--- src/rtl/pc_fetch_unit.sv ---
// pc_fetch_unit
//
// Program-counter and fetch-control stage. It holds the PC, which drives instruction_mem
// directly, and picks the next PC from pc+4, a branch target or a JALR target. It also
// handles stall, halt/resume and a sticky fault for misaligned or out-of-range targets.
//
// Ports:
//   clk, rst_n        rising-edge clock, asynchronous active-low reset
//   stall             hold the PC this cycle (RUN only)
//   pc_src            00/11 = pc+4, 01 = branch_target, 10 = jalr_target with bit 0 cleared
//   branch_target     PC-relative target from the branch unit
//   jalr_target       raw register-based target
//   halt_req, resume  enter / leave HALTED at the next edge (resume wins when both are set)
//   instruction_addr  current PC (registered, no combinational input path)
//   pc_plus4          instruction_addr + 4
//   fetch_valid       instruction_addr is a live fetch (RUN only)
//   fault, fault_addr sticky fetch fault and the offending target
//   state             00 RESET, 01 RUN, 10 HALTED, 11 FAULT
//   retired_count     number of PC advances since reset
module pc_fetch_unit #(
    parameter logic [31:0] RESET_VECTOR     = 32'h0000_0000,
    parameter int unsigned IMEM_DEPTH_WORDS = 64
) (
    input  logic        clk,
    input  logic        rst_n,
    input  logic        stall,
    input  logic [1:0]  pc_src,
    input  logic [31:0] branch_target,
    input  logic [31:0] jalr_target,
    input  logic        halt_req,
    input  logic        resume,
    output logic [31:0] instruction_addr,
    output logic [31:0] pc_plus4,
    output logic        fetch_valid,
    output logic        fault,
    output logic [31:0] fault_addr,
    output logic [1:0]  state,
    output logic [31:0] retired_count
);

    typedef enum logic [1:0] {
        StReset  = 2'b00,
        StRun    = 2'b01,
        StHalted = 2'b10,
        StFault  = 2'b11
    } state_e;

    // Byte offset of the last valid word relative to RESET_VECTOR.
    localparam logic [31:0] LastOffset = (IMEM_DEPTH_WORDS << 2) - 32'd4;

    state_e      state_q, state_d;
    logic [31:0] pc_q, pc_d;
    logic        fault_q, fault_d;
    logic [31:0] fault_addr_q, fault_addr_d;
    logic [31:0] retired_q, retired_d;

    logic [31:0] pc_inc;
    logic [31:0] candidate;
    logic [31:0] cand_offset;
    logic        cand_fault;

    assign pc_inc = pc_q + 32'd4;

    always_comb begin
        candidate = pc_inc;
        case (pc_src)
            2'b01:   candidate = branch_target;
            2'b10:   candidate = {jalr_target[31:1], 1'b0};
            default: candidate = pc_inc;
        endcase
    end

    // Offset from the base wraps to a huge value when the target lies below RESET_VECTOR,
    // so one unsigned compare covers both ends of the range (and pc+4 wrap-around).
    // RESET_VECTOR is word-aligned, so the offset's low bits give the alignment check.
    assign cand_offset = candidate - RESET_VECTOR;
    assign cand_fault  = (cand_offset[1:0] != 2'b00) || (cand_offset > LastOffset);

    // State register
    always_ff @(posedge clk or negedge rst_n) begin
        if (!rst_n) begin
            state_q      <= StReset;
            pc_q         <= RESET_VECTOR;
            fault_q      <= 1'b0;
            fault_addr_q <= 32'd0;
            retired_q    <= 32'd0;
        end else begin
            state_q      <= state_d;
            pc_q         <= pc_d;
            fault_q      <= fault_d;
            fault_addr_q <= fault_addr_d;
            retired_q    <= retired_d;
        end
    end

    // Next-state and datapath update
    always_comb begin
        state_d      = state_q;
        pc_d         = pc_q;
        fault_d      = fault_q;
        fault_addr_d = fault_addr_q;
        retired_d    = retired_q;
        case (state_q)
            StReset: state_d = StRun;
            StRun: begin
                // Stall masks the fault check and halt for this cycle.
                if (!stall) begin
                    if (cand_fault) begin
                        state_d      = StFault;
                        fault_d      = 1'b1;
                        fault_addr_d = candidate;
                    end else if (halt_req) begin
                        state_d = StHalted;
                    end else begin
                        pc_d      = candidate;
                        retired_d = retired_q + 32'd1;
                    end
                end
            end
            StHalted: begin
                if (resume) begin
                    state_d = StRun;
                end
            end
            default: ; // StFault is frozen until reset
        endcase
    end

    // Outputs
    always_comb begin
        fetch_valid = 1'b0;
        case (state_q)
            StRun:   fetch_valid = 1'b1;
            default: fetch_valid = 1'b0;
        endcase
    end

    assign instruction_addr = pc_q;
    assign pc_plus4         = pc_inc;
    assign fault            = fault_q;
    assign fault_addr       = fault_addr_q;
    assign state            = state_q;
    assign retired_count    = retired_q;

endmodule

--- config.mk ---
export PLATFORM = ihp-sg13g2
export DESIGN_NAME = pc_fetch_unit
export DESIGN_NICKNAME = d
export VERILOG_FILES = /design/src/rtl/pc_fetch_unit.sv
export SDC_FILE = /design/constraint.sdc
export NUM_CORES = 1
export LEC_CHECK = 0
export BUFFER_PORTS_ARGS = -buffer_cell sg13g2_buf_1
export CAP_MARGIN = 5
export CORE_MARGIN = 25
export CORE_UTILIZATION = 45
export CTS_BUF_LIST = sg13g2_buf_16
export DETAILED_ROUTE_END_ITERATION = 7
export PLACE_DENSITY_LB_ADDON = 0.12
export SLEW_MARGIN = 20
export SYNTH_ARGS = -nofsm -noshare
export SYNTH_HDL_FRONTEND = slang
export SYNTH_SLANG_ARGS = --single-unit
--- constraint.sdc ---
create_clock -name clk -period 3.2 [get_ports clk]
set_input_delay 0.64 -clock clk [delete_from_list [all_inputs] [get_ports clk]]
set_output_delay 0.64 -clock clk [all_outputs]
set_load 0.02 [all_outputs]
==> key figures, run 1 <==
Run status
  • Outcome: finished, violations left
  • Failing checks: fanout limit

Layout
  • Share of cells above drive strength 1: 4.50%
  • Nets: 1016
  • Post-layout util: 55.7%
  • Area Growth Syn to Fin: 19.8%
  • Filler instances: 1393
  • Antenna cell count: 0

Logic synthesis
  • Synth Cell Area: 0.0114 mm2
  • Syn Nets: 777
  • Yosys warns: 1
  • Count leader, synth: dfrbpq_1
  • Sequential cell area fraction in the yosys report: 42.4%
  • Post-synthesis register bit count: 99
  • Yosys top cell area share: 42.4%
  • Top_reg_cell synth: dfrbpq_1
  • Commonest cells in the netlist: dfrbpq_1, o21ai_1, nand2_1
  • Synth area leaders: dfrbpq_1, mux2_1, o21ai_1
  • Yosys top cell by area: dfrbpq_1
  • Cell count after synthesis: 706
  • Yosys cell types: 32
  • Mean Syn Cell Area: 16.2 um2

Timing
  • Worst slew pin tran: 0.412 ns
  • Tcrit/Tclk final: 86.9%
  • Worst Skew: 0.00674 ns
  • Setup TNS: 0 ns
  • Max-fanout violation count: 1
  • Tmin final: 2.78 ns
  • Fin. max-slew vios: 0
  • Worst rel slew slack: 83.6%
  • Final worst-path setup slack: 0.419 ns
  • Highest clock rate: 360 MHz
  • Hold Fails Final Rpt: 0
  • RSZ-0062 raised after global routing: no
  • Setup Viol. Count Final: 0

Global route
  • GR Util All Layers: 9.24%
  • Global-route wire length before repair: 46000 um
  • Initial antenna violation count: 0
  • Largest net degree at the start of global routing: 17
  • Vias in the first global route: 6017
  • Total grt overflow: 0

Worst setup path
  • WS Path Type: reg -> reg
  • Critical path buffer and inverter count: 3
  • Startpoint types: register
  • Critical Path Max Stage Delay: 0.38 ns
  • CP arrival: 2.87 ns
  • R2R Setup Slk: 0.42 ns
  • Worst r2r path cells: 12
  • Slowest cell on the critical path: nor3_1
  • Worst EP required: 3.29 ns
  • Critical path's top delay family: simple AND/OR/NAND/NOR gates
  • Endpoint class of the critical path: register
  • Crit path depth: 12
  • Worst path cell trace: buf_1 -> and2_1 -> nand4_1 -> nor3_1 -> mux2_1 -> a22oi_1 -> nand4_1 -> or3_1 -> buf_4 -> buf_1 -> nor3_1 -> xor2_1
  • Critical-path maximum fanout: 8

CTS
  • CTS max path bufs: 2
  • Post_cts resized: 0
  • Worst-Skew Late Latency: 0.22 ns
  • Cts hold-fix bufs: 0
  • Total CTS buffers: 17
  • CTS root buffer: buf_16
  • Clock sink count: 99
  • CTS clock-pin slew for the worst setup and hold paths: 0.03 ns
  • Post-CTS setup buffer count: 0
  • CTS H-tree depth: 4
  • Clock tree from TritonCTS: built

Placed design
  • Post-Place Setup Slack: 0.247 ns
  • Post-DP HPWL: 26000 um
  • Gpl congestion: 0.562
  • Port Buf Inserts: 201

Routing
  • DRT Wirelength: 31100 um
  • Via Count: 6017
  • Iteration-0 DRC Markers: 394
  • DR pass1 iterations: 4
  • Drt wl/cell: 32.5 um
  • Vias/cell: 6.29
  • ANT nets after route: 0
  • DRC viols: 0

Die
  • Die height: 209 um
  • Die area: 0.0439 mm2
  • Standard-cell rows: 41
  • Tapcells: 0
  • Core box area: 0.0246 mm2
  • Boundary pin count: 203
  • Starting Density: 46.5%
  • Die W: 209 um

Power
  • Pwr Density: 223 mW/mm2
  • Pleak: 0.751 uW
  • Worst vdd ir: 0.00895 V

Worst hold path
  • Hold depth: 1
  • Hold WC Path Type: reg -> reg

Run
  • Max cap viols: 0
logic make-up (layout without fill, tap and decap cells):
kind of cell	count (synthesis)	count (layout)	synth area share, %
muxes	47	47	7.45
AOI/OAI and AO/OA	103	103	8.94
and+or+nand+nor	286	286	24.9
xor gates and xnor gates	63	63	7.99
buffers and inverters	108	358	8.31
DFF	99	99	42.4
worst reg2reg max path: cells and delay by family (launching register included):
kind,cells,stage delay [ns]
flops,1,0.21
xor+xnor,1,0.15
mux,1,0.24
buf+inv,3,0.42
compound gates,1,0.14
simple gates,6,1.49
where the power goes:
part | switching (uW) | internal, uW
logic | 121 | 73.9
registers | 9.13 | 1680
clock network | 391 | 779
total | 521 | 2530
worst paths after layout:
check,from,endpoint
setup / recovery,instruction_addr[9]$_DFFE_PN0P_,retired_count[31]$_DFFE_PN0P_
setup reg to reg,instruction_addr[9]$_DFFE_PN0P_,retired_count[31]$_DFFE_PN0P_
min in group asynchronous,rst_n,fault$_DFFE_PN0P_
hold reg to reg,retired_count[29]$_DFFE_PN0P_,retired_count[29]$_DFFE_PN0P_
max in group asynchronous,rst_n,retired_count[13]$_DFFE_PN0P_
hold / removal,retired_count[29]$_DFFE_PN0P_,retired_count[29]$_DFFE_PN0P_
area by class of cell:
type,count,area [um2],share of cell area [%]
Multi-Input combinational cell,499,5640,41.2
Inverter,36,196,1.43
Timing Repair Buffer,292,2180,15.9
Clock buffer,17,771,5.63
Clock inverter,13,70.8,0.516
Sequential cell,99,4850,35.4
through the flow:
stage | instance area, um2 | hold WS (ns) | total power [uW] | std cells
after floorplan | 11400 | 0.316 | 1800 | 706
after global placement | 12900 | 0.266 | 1890 | 926
after detailed placement | 12900 | 0.279 | 1900 | 926
after CTS | 13700 | 0.286 | 3070 | 956
after global routing | 13700 | 0.301 | 3130 | 956
final | 13700 | 0.283 | 3050 | 956
state kept, by name, summed over array words and instances, names as in the netlist:
name / flops
instruction_addr: 32
fault_addr: 32
retired_count: 32
state: 2
fault: 1
cells in the final DEF, fill, tap and decap left out, drive strengths merged:
cell,instances
nand2b,21
a21oi,14
nand3,29
a221oi,8
or3,5
a22oi,15
nand2,58
nor2,24
and2,11
and3,8
and4,14
nand3b,5
xnor2,30
nor4,27
a21o,5
nand4,22
nor3,26
xor2,33
o21ai,61
or4,4
mux2,47
or2,5
nor2b,27
buf,309
dfrbpq,99
inv,49
per-layer routing:
layer / vias up / track usage (%) / routed length, um
Metal1: 3007 / - / -
Metal2: 2818 / 23.5 / 16300
Metal3: 189 / 14.3 / 13600
Metal4: 3 / 0.0882 / 1220
Metal5: - / 0 / 27
Note: power is estimated with default switching activity, not from simulation.
==> run 2, diff against run 1 <==
--- a/config.mk
+++ b/config.mk
@@ -11,7 +11,7 @@
 export CORE_UTILIZATION = 45
 export CTS_BUF_LIST = sg13g2_buf_16
 export DETAILED_ROUTE_END_ITERATION = 7
-export PLACE_DENSITY_LB_ADDON = 0.12
+export PLACE_DENSITY = 0.78
 export SLEW_MARGIN = 20
 export SYNTH_ARGS = -nofsm -noshare
 export SYNTH_HDL_FRONTEND = slang
==> constraint.sdc (replaced) <==
create_clock -name clk -period 2.65 [get_ports clk]
set_input_delay 0.53 -clock clk [delete_from_list [all_inputs] [get_ports clk]]
set_output_delay 0.53 -clock clk [all_outputs]
set_load 0.02 [all_outputs]
==> key figures, run 2 (same netlist as run 1, synthesis figures left out) <==
Die
  • Tapcells: 0 (unchanged)
  • Standard-cell rows: 41 (unchanged)
  • Starting Density: 46.5% (unchanged)
  • Die W: 209 um (unchanged)
  • Die height: 209 um (unchanged)
  • Boundary pin count: 203 (unchanged)
  • Core box area: 0.0246 mm2 (unchanged)
  • Die area: 0.0439 mm2 (unchanged)

Layout
  • Share of cells above drive strength 1: 6.67% (was 4.50%)
  • Area Growth Syn to Fin: 22.5% (was 19.8%)
  • Filler instances: 1341 (was 1393)
  • Most frequent cells in the layout: buf_1, dfrbpq_1, o21ai_1, nand2_1, inv_1 (unchanged)
  • Nets: 1034 (was 1016)
  • Area of the multi-input gates: 0.00567 mm2 (was 0.00564 mm2)
  • Post-layout util: 56.9% (was 55.7%)
  • FF+latch area: 0.00485 mm2 (unchanged)
  • Antenna cell count: 0 (unchanged)
  • Most common cell after layout, fill and taps aside: buf_1 (unchanged)

Placed design
  • Port Buf Inserts: 201 (unchanged)
  • Post-Place Setup Slack: -0.0481 ns (was 0.247 ns)
  • Gpl congestion: 0.552 (was 0.562)
  • Post-DP HPWL: 24500 um (was 26000 um)

Timing
  • RSZ-0062 raised after global routing: no (unchanged)
  • Setup TNS: 0 ns (unchanged)
  • Max-fanout violation count: 1 (unchanged)
  • Final worst-path setup slack: 0.157 ns (was 0.419 ns)
  • Fin. max-slew vios: 0 (unchanged)
  • Hold Fails Final Rpt: 0 (unchanged)
  • Worst Skew: 0.00735 ns (was 0.00674 ns)
  • Tcrit/Tclk final: 94.1% (was 86.9%)
  • Worst rel slew slack: 82.0% (was 83.6%)
  • Highest clock rate: 401 MHz (was 360 MHz)
  • Setup Viol. Count Final: 0 (unchanged)
  • Tmin final: 2.49 ns (was 2.78 ns)
  • Worst slew pin tran: 0.452 ns (was 0.412 ns)

Routing
  • Metal4 Routed Length: 1460 um (was 1220 um)
  • Vias/cell: 6.14 (was 6.29)
  • Metal2 WL: 14600 um (was 16300 um)
  • Via Count: 5979 (was 6017)
  • Iteration-0 DRC Markers: 397 (was 394)
  • Drt wl/cell: 30.4 um (was 32.5 um)
  • DR pass1 iterations: 4 (unchanged)
  • DRT Wirelength: 29600 um (was 31100 um)
  • Metal3 Wirelength: 13500 um (was 13600 um)
  • ANT nets after route: 0 (unchanged)
  • DRC viols: 0 (unchanged)

Run status
  • Failing checks: fanout limit (unchanged)
  • Outcome: finished, violations left (unchanged)

Global route
  • Vias in the first global route: 5955 (was 6017)
  • GR Util All Layers: 8.74% (was 9.24%)
  • Largest net degree at the start of global routing: 17 (unchanged)
  • Initial antenna violation count: 0 (unchanged)
  • Global-route wire length before repair: 43700 um (was 46000 um)
  • Total grt overflow: 0 (unchanged)

Worst setup path
  • CP arrival: 2.58 ns (was 2.87 ns)
  • Critical Path Max Stage Delay: 0.28 ns (was 0.38 ns)
  • Critical path buffer and inverter count: 4 (was 3)
  • WS Path Type: reg -> reg (unchanged)
  • Worst r2r path cells: 13 (was 12)
  • Worst EP required: 2.73 ns (was 3.29 ns)
  • Endpoint of the worst-slack reg-to-reg timing path: retired_count[31]$_DFFE_PN0P_ (unchanged)
  • Crit. Startpoint: instruction_addr[3]$_DFFE_PN0P_ (was instruction_addr[9]$_DFFE_PN0P_)
  • Startpoint types: register (unchanged)
  • Critical-path maximum fanout: 7 (was 8)
  • Endpoint class of the critical path: register (unchanged)
  • Slowest cell on the critical path: dfrbpq_1 (was nor3_1)
  • R2R Path Start: instruction_addr[3]$_DFFE_PN0P_ (was instruction_addr[9]$_DFFE_PN0P_)
  • Worst path cell trace: nand4_1 -> buf_2 -> buf_1 -> nor4_1 -> xor2_1 -> o21ai_1 -> and4_1 -> nand4_1 -> or3_1 -> buf_4 -> buf_4 -> nor3_1 -> xor2_1 (was buf_1 -> and2_1 -> nand4_1 -> nor3_1 -> mux2_1 -> a22oi_1 -> nand4_1 -> or3_1 -> buf_4 -> buf_1 -> nor3_1 -> xor2_1)
  • Critical path's top delay family: simple AND/OR/NAND/NOR gates (unchanged)
  • R2R Setup Slk: 0.16 ns (was 0.42 ns)

Worst hold path
  • Hold depth: 1 (unchanged)
  • Hold WC Path Type: reg -> reg (unchanged)
  • Hold path endpoint: fault$_DFFE_PN0P_ (was retired_count[29]$_DFFE_PN0P_)
  • Hold path start: fault$_DFFE_PN0P_ (was retired_count[29]$_DFFE_PN0P_)

CTS
  • Worst-Skew Late Latency: 0.22 ns (about the same)
  • Total CTS buffers: 17 (unchanged)
  • CTS root buffer: buf_16 (unchanged)
  • CTS max path bufs: 2 (unchanged)
  • CTS H-tree depth: 4 (unchanged)
  • CTS clock-pin slew for the worst setup and hold paths: 0.03 ns (about the same)
  • Clock tree from TritonCTS: built (unchanged)
  • Clock sink count: 99 (unchanged)

Power
  • Worst vdd ir: 0.00554 V (was 0.00895 V)
  • Pwr Density: 263 mW/mm2 (was 223 mW/mm2)
  • Pleak: 0.743 uW (was 0.751 uW)
  • Total power: 3680 uW (was 3050 uW)

Run
  • Max cap viols: 0 (unchanged)
-- run 2: changes by cell type in the layout (fill, tap and decap cells not counted), moves of 2 or more --
| cell | change |
|---|---|
| nor4_2 | +2 |
| buf_2 | +8 |
| buf_8 | +7 |
| buf_4 | +3 |
| nor4_1 | -2 |
-- run 2: per-stage QoR --
step / hold slack, ns / cells / instance area (um2)
3_3_place_gp: 0.265 / 939 / 13100
6_report: 0.276 / 974 / 14000
4_1_cts: 0.281 / 969 / 13900
2_1_floorplan: 0.316 / 706 / 11400
5_1_grt: 0.294 / 974 / 14000
3_5_place_dp: 0.270 / 939 / 13100
-- run 2: timing repair --
action / in CTS / in global routing
setup buffers: 0 / 5
endpoints found under the setup margin: 0 / 79
hold buffers: 0 / 0
resized for setup: 0 / 5
-- run 2: area by class of cell --
cell class / instances / area share, %
flip-flops and latches: 99 / 34.6
inverters: 36 / 1.40
clock buffers: 17 / 5.50
repair buffers: 310 / 17.5
clock inverters: 13 / 0.505
multi-input cells: 499 / 40.5
-- run 2: how the worst max path moves through the flow --
stage / slack [ns] / cells after the start / endpoint
final: 0.16 / 13 / retired_count[31]$_DFFE_PN0P_
after global routing: 0.009 / 12 / retired_count[31]$_DFFE_PN0P_
after CTS: 0.03 / 11 / retired_count[31]$_DFFE_PN0P_
after detailed placement: -0.05 / 14 / retired_count[30]$_DFFE_PN0P_
after global placement: 0.01 / 14 / instruction_addr[5]$_DFFE_PN0P_
after floorplan: 0.29 / 14 / instruction_addr[5]$_DFFE_PN0P_
-- run 2: per-layer routing --
metal / global-route usage, % / part of all wire [%] / vias up
Metal1: - / - / 3051
Metal2: 20.9 / 49 / 2742
Metal5: 0 / 0 / -
Metal4: 0.382 / 4.9 / 0
Metal3: 14.4 / 46 / 186
-- run 2: power by group --
part	switching, uW	internal [uW]
Combinational	143	93.3
Sequential	9.80	2030
Clock	470	940
==> run 3, diff against run 2 <==
--- a/config.mk
+++ b/config.mk
@@ -5,13 +5,14 @@
 export SDC_FILE = /design/constraint.sdc
 export NUM_CORES = 1
 export LEC_CHECK = 0
+export ABC_AREA = 1
 export BUFFER_PORTS_ARGS = -buffer_cell sg13g2_buf_1
 export CAP_MARGIN = 5
 export CORE_MARGIN = 25
 export CORE_UTILIZATION = 45
 export CTS_BUF_LIST = sg13g2_buf_16
 export DETAILED_ROUTE_END_ITERATION = 7
-export PLACE_DENSITY = 0.78
+export PLACE_DENSITY = 0.8
 export SLEW_MARGIN = 20
 export SYNTH_ARGS = -nofsm -noshare
 export SYNTH_HDL_FRONTEND = slang
==> key figures, run 3 <==
Placed design
  • Post-Place Setup Slack: -0.211 ns (was -0.0481 ns)
  • Post-DP HPWL: 20600 um (was 24500 um)
  • Port Buf Inserts: 201 (unchanged)
  • Gpl congestion: 0.629 (was 0.552)
  • Placed Instances: 931 (was 939)

Layout
  • Nets: 1043 (was 1034)
  • Area Growth Syn to Fin: 41.9% (was 22.5%)
  • Filler instances: 1021 (was 1341)
  • Post-layout util: 65.8% (was 56.9%)
  • Most common cell after layout, fill and taps aside: buf_1 (unchanged)
  • Most frequent cells in the layout: buf_1, dfrbpq_1, nand2_1, inv_1, o21ai_1 (was buf_1, dfrbpq_1, o21ai_1, nand2_1, inv_1)
  • Share of cells above drive strength 1: 14.5% (was 6.67%)
  • Antenna cell count: 0 (unchanged)
  • Layout Cells excl Fill: 983 (was 974)

Timing
  • Worst Skew: 0.00260 ns (was 0.00735 ns)
  • Highest clock rate: 343 MHz (was 401 MHz)
  • Fin. max-slew vios: 0 (unchanged)
  • Setup Viol. Count Final: 104 (was 0)
  • Worst slew pin tran: 0.227 ns (was 0.452 ns)
  • RSZ-0062 raised after global routing: yes (was no)
  • Final worst-path setup slack: -0.262 ns (was 0.157 ns)
  • Tmin final: 2.91 ns (was 2.49 ns)
  • Tcrit/Tclk final: 110% (was 94.1%)
  • Hold Fails Final Rpt: 0 (unchanged)
  • Worst rel slew slack: 90.9% (was 82.0%)
  • Max-fanout violation count: 1 (unchanged)

Logic synthesis
  • Cell count after synthesis: 614 (was 706)
  • Yosys top cell by area: dfrbpq_1 (unchanged)
  • Top_reg_cell synth: dfrbpq_1 (unchanged)
  • Post-synthesis mux area share: 3.35% (was 7.45%)
  • Yosys cell types: 26 (was 32)
  • Post-synthesis register bit count: 99 (unchanged)
  • Commonest cells in the netlist: nand2_1, dfrbpq_1, inv_1 (was dfrbpq_1, o21ai_1, nand2_1)
  • Complex-gate fraction of the synthesized area: 9.07% (was 8.94%)
  • Synth area leaders: dfrbpq_1, nand2_1, xnor2_1 (was dfrbpq_1, mux2_1, o21ai_1)
  • Count leader, synth: nand2_1 (was dfrbpq_1)
  • Sequential cell area fraction in the yosys report: 49.7% (was 42.4%)
  • Synth Cell Area: 0.00975 mm2 (was 0.0114 mm2)
  • Yosys warns: 1 (unchanged)
  • Syn Nets: 685 (was 777)
  • XOR/XNOR Fraction of Synth Area: 6.25% (was 7.99%)
  • Main combinational cell family by area after synthesis: simple AND/OR/NAND/NOR gates (unchanged)
  • Simple-gate portion of the synthesized area: 24.1% (was 24.9%)
  • Mean Syn Cell Area: 15.9 um2 (was 16.2 um2)
  • Yosys top cell area share: 49.7% (was 42.4%)

Die
  • Die W: 197 um (was 209 um)
  • Starting Density: 46.4% (was 46.5%)
  • Die area: 0.0389 mm2 (was 0.0439 mm2)
  • Standard-cell rows: 38 (was 41)
  • Tapcells: 0 (unchanged)
  • Core box area: 0.0210 mm2 (was 0.0246 mm2)
  • Boundary pin count: 203 (unchanged)
  • Die height: 197 um (was 209 um)

Routing
  • Metal2 WL: 13300 um (was 14600 um)
  • Via Count: 5318 (was 5979)
  • DR pass1 iterations: 4 (unchanged)
  • DRT Wirelength: 25500 um (was 29600 um)
  • Drt wl/cell: 25.9 um (was 30.4 um)
  • Vias/cell: 5.41 (was 6.14)
  • Iteration-0 DRC Markers: 259 (was 397)
  • Metal4 Routed Length: 478 um (was 1460 um)
  • Metal3 Wirelength: 11600 um (was 13500 um)
  • ANT nets after route: 0 (unchanged)
  • DRC viols: 0 (unchanged)

CTS
  • CTS H-tree depth: 4 (unchanged)
  • Clock sink count: 99 (unchanged)
  • CTS clock-pin slew for the worst setup and hold paths: 0.03 ns (about the same)
  • Total CTS buffers: 17 (unchanged)
  • CTS root buffer: buf_16 (unchanged)
  • CTS max path bufs: 2 (unchanged)
  • Worst-Skew Late Latency: 0.21 ns (was 0.22 ns)
  • Clock tree from TritonCTS: built (unchanged)

Power
  • Pleak: 0.559 uW (was 0.743 uW)
  • Pwr Density: 326 mW/mm2 (was 263 mW/mm2)
  • Total power: 4520 uW (was 3680 uW)
  • Worst vdd ir: 0.00451 V (was 0.00554 V)

Worst setup path
  • Startpoint types: register (unchanged)
  • WS Path Type: reg -> out (was reg -> reg)
  • Endpoint class of the critical path: output port (was register)
  • Critical-path maximum fanout: 5 (was 7)
  • Worst EP required: 2.12 ns (was 2.73 ns)
  • CP arrival: 2.38 ns (was 2.58 ns)
  • R2R Setup Slk: -0.18 ns (was 0.16 ns)

Run status
  • Failing checks: fanout limit, setup timing (was fanout limit)
  • Outcome: finished, violations left (unchanged)

Global route
  • Global-route wire length before repair: 37400 um (was 43700 um)
  • Largest net degree at the start of global routing: 17 (unchanged)
  • Total grt overflow: 0 (unchanged)
  • Vias in the first global route: 5399 (was 5955)
  • Initial antenna violation count: 0 (unchanged)
  • GR Util All Layers: 8.45% (was 8.74%)

Worst hold path
  • Hold WC Path Type: reg -> reg (unchanged)

Run
  • Max cap viols: 0 (unchanged)
-- run 3: changes by cell type in the layout (fill, tap and decap cells not counted), sizes merged, moves of 14 or more --
| cell | delta |
|---|---|
| nand2b | -16 |
| inv | +25 |
| nor2 | +30 |
| a22oi | +16 |
| and4 | -14 |
| nand2 | +69 |
| buf | +56 |
| mux2 | -29 |
| xor2 | -31 |
| nor4 | -27 |
| nor2b | -15 |
-- run 3: path summary, 6_finish.rpt --
check / depth (start not counted) / from / to
max: 15 / instruction_addr[2]$_DFFE_PN0P_ / pc_plus4[30]
min: 2 / fault_addr[2]$_DFFE_PN0P_ / fault_addr[2]$_DFFE_PN0P_
max reg2reg: 22 / instruction_addr[2]$_DFFE_PN0P_ / retired_count[2]$_DFFE_PN0P_
min reg2reg: 2 / fault_addr[2]$_DFFE_PN0P_ / fault_addr[2]$_DFFE_PN0P_
max in group asynchronous: 4 / rst_n / fault_addr[19]$_DFFE_PN0P_
min in group asynchronous: 1 / rst_n / retired_count[25]$_DFFE_PN0P_
-- run 3: layout make-up --
type,count,area [um2],area share [%]
Inverter,61,337,2.44
Sequential cell,99,4850,35.1
Clock inverter,13,70.8,0.511
Multi-Input combinational cell,427,4350,31.4
Clock buffer,17,771,5.57
Timing Repair Buffer,366,3460,25.0
-- run 3: cell families after synthesis --
family | count (synthesis)
muxes | 18
xor gates and xnor gates | 42
buffers and inverters | 88
AOI/OAI and AO/OA | 89
and+or+nand+nor | 278
DFF | 99
-- run 3: what timing repair did --
item	CTS	global route
setup endpoints to repair	74	106
gates resized for setup	15	89
pin swaps	1	36
gates cloned	0	0
hold buffers	0	0
setup buffers	21	12
-- run 3: power by group --
group          internal [uW]  switching, uW
Sequential              2230           82.4
Clock                    941            462
Combinational            357            441
-- run 3: per-layer routing --
metal	up-vias	GRT usage, %	share of wire [%]
Metal1	2827	-	-
Metal2	2375	20.2	52
Metal3	114	14.2	46
Metal4	2	0.0682	1.9
Metal5	-	0	0.11
-- run 3: worst max-delay path, stage by stage, from the launching register on --
cell      delay, ns
dfrbpq_2       0.20
nand2_2        0.06
nor3_2         0.12
nand4_1        0.20
nor3_2         0.16
nand4_1        0.11
buf_2          0.12
nor3_2         0.13
nand4_1        0.18
nor3_2         0.23
nand4_1        0.24
buf_2          0.14
nand2_2        0.04
buf_1          0.06
and2_1         0.09
buf_8          0.08
-- run 3: metrics by stage --
step,cell area [um2],setup TNS [ns],hold slack [ns]
6_report,13800,-13.31,0.285
5_1_grt,13800,-36.23,0.302
4_1_cts,13200,-0.0174,0.289
3_5_place_dp,12100,-8.96,0.281
3_3_place_gp,12100,-9.51,0.270
2_1_floorplan,9750,0,0.326
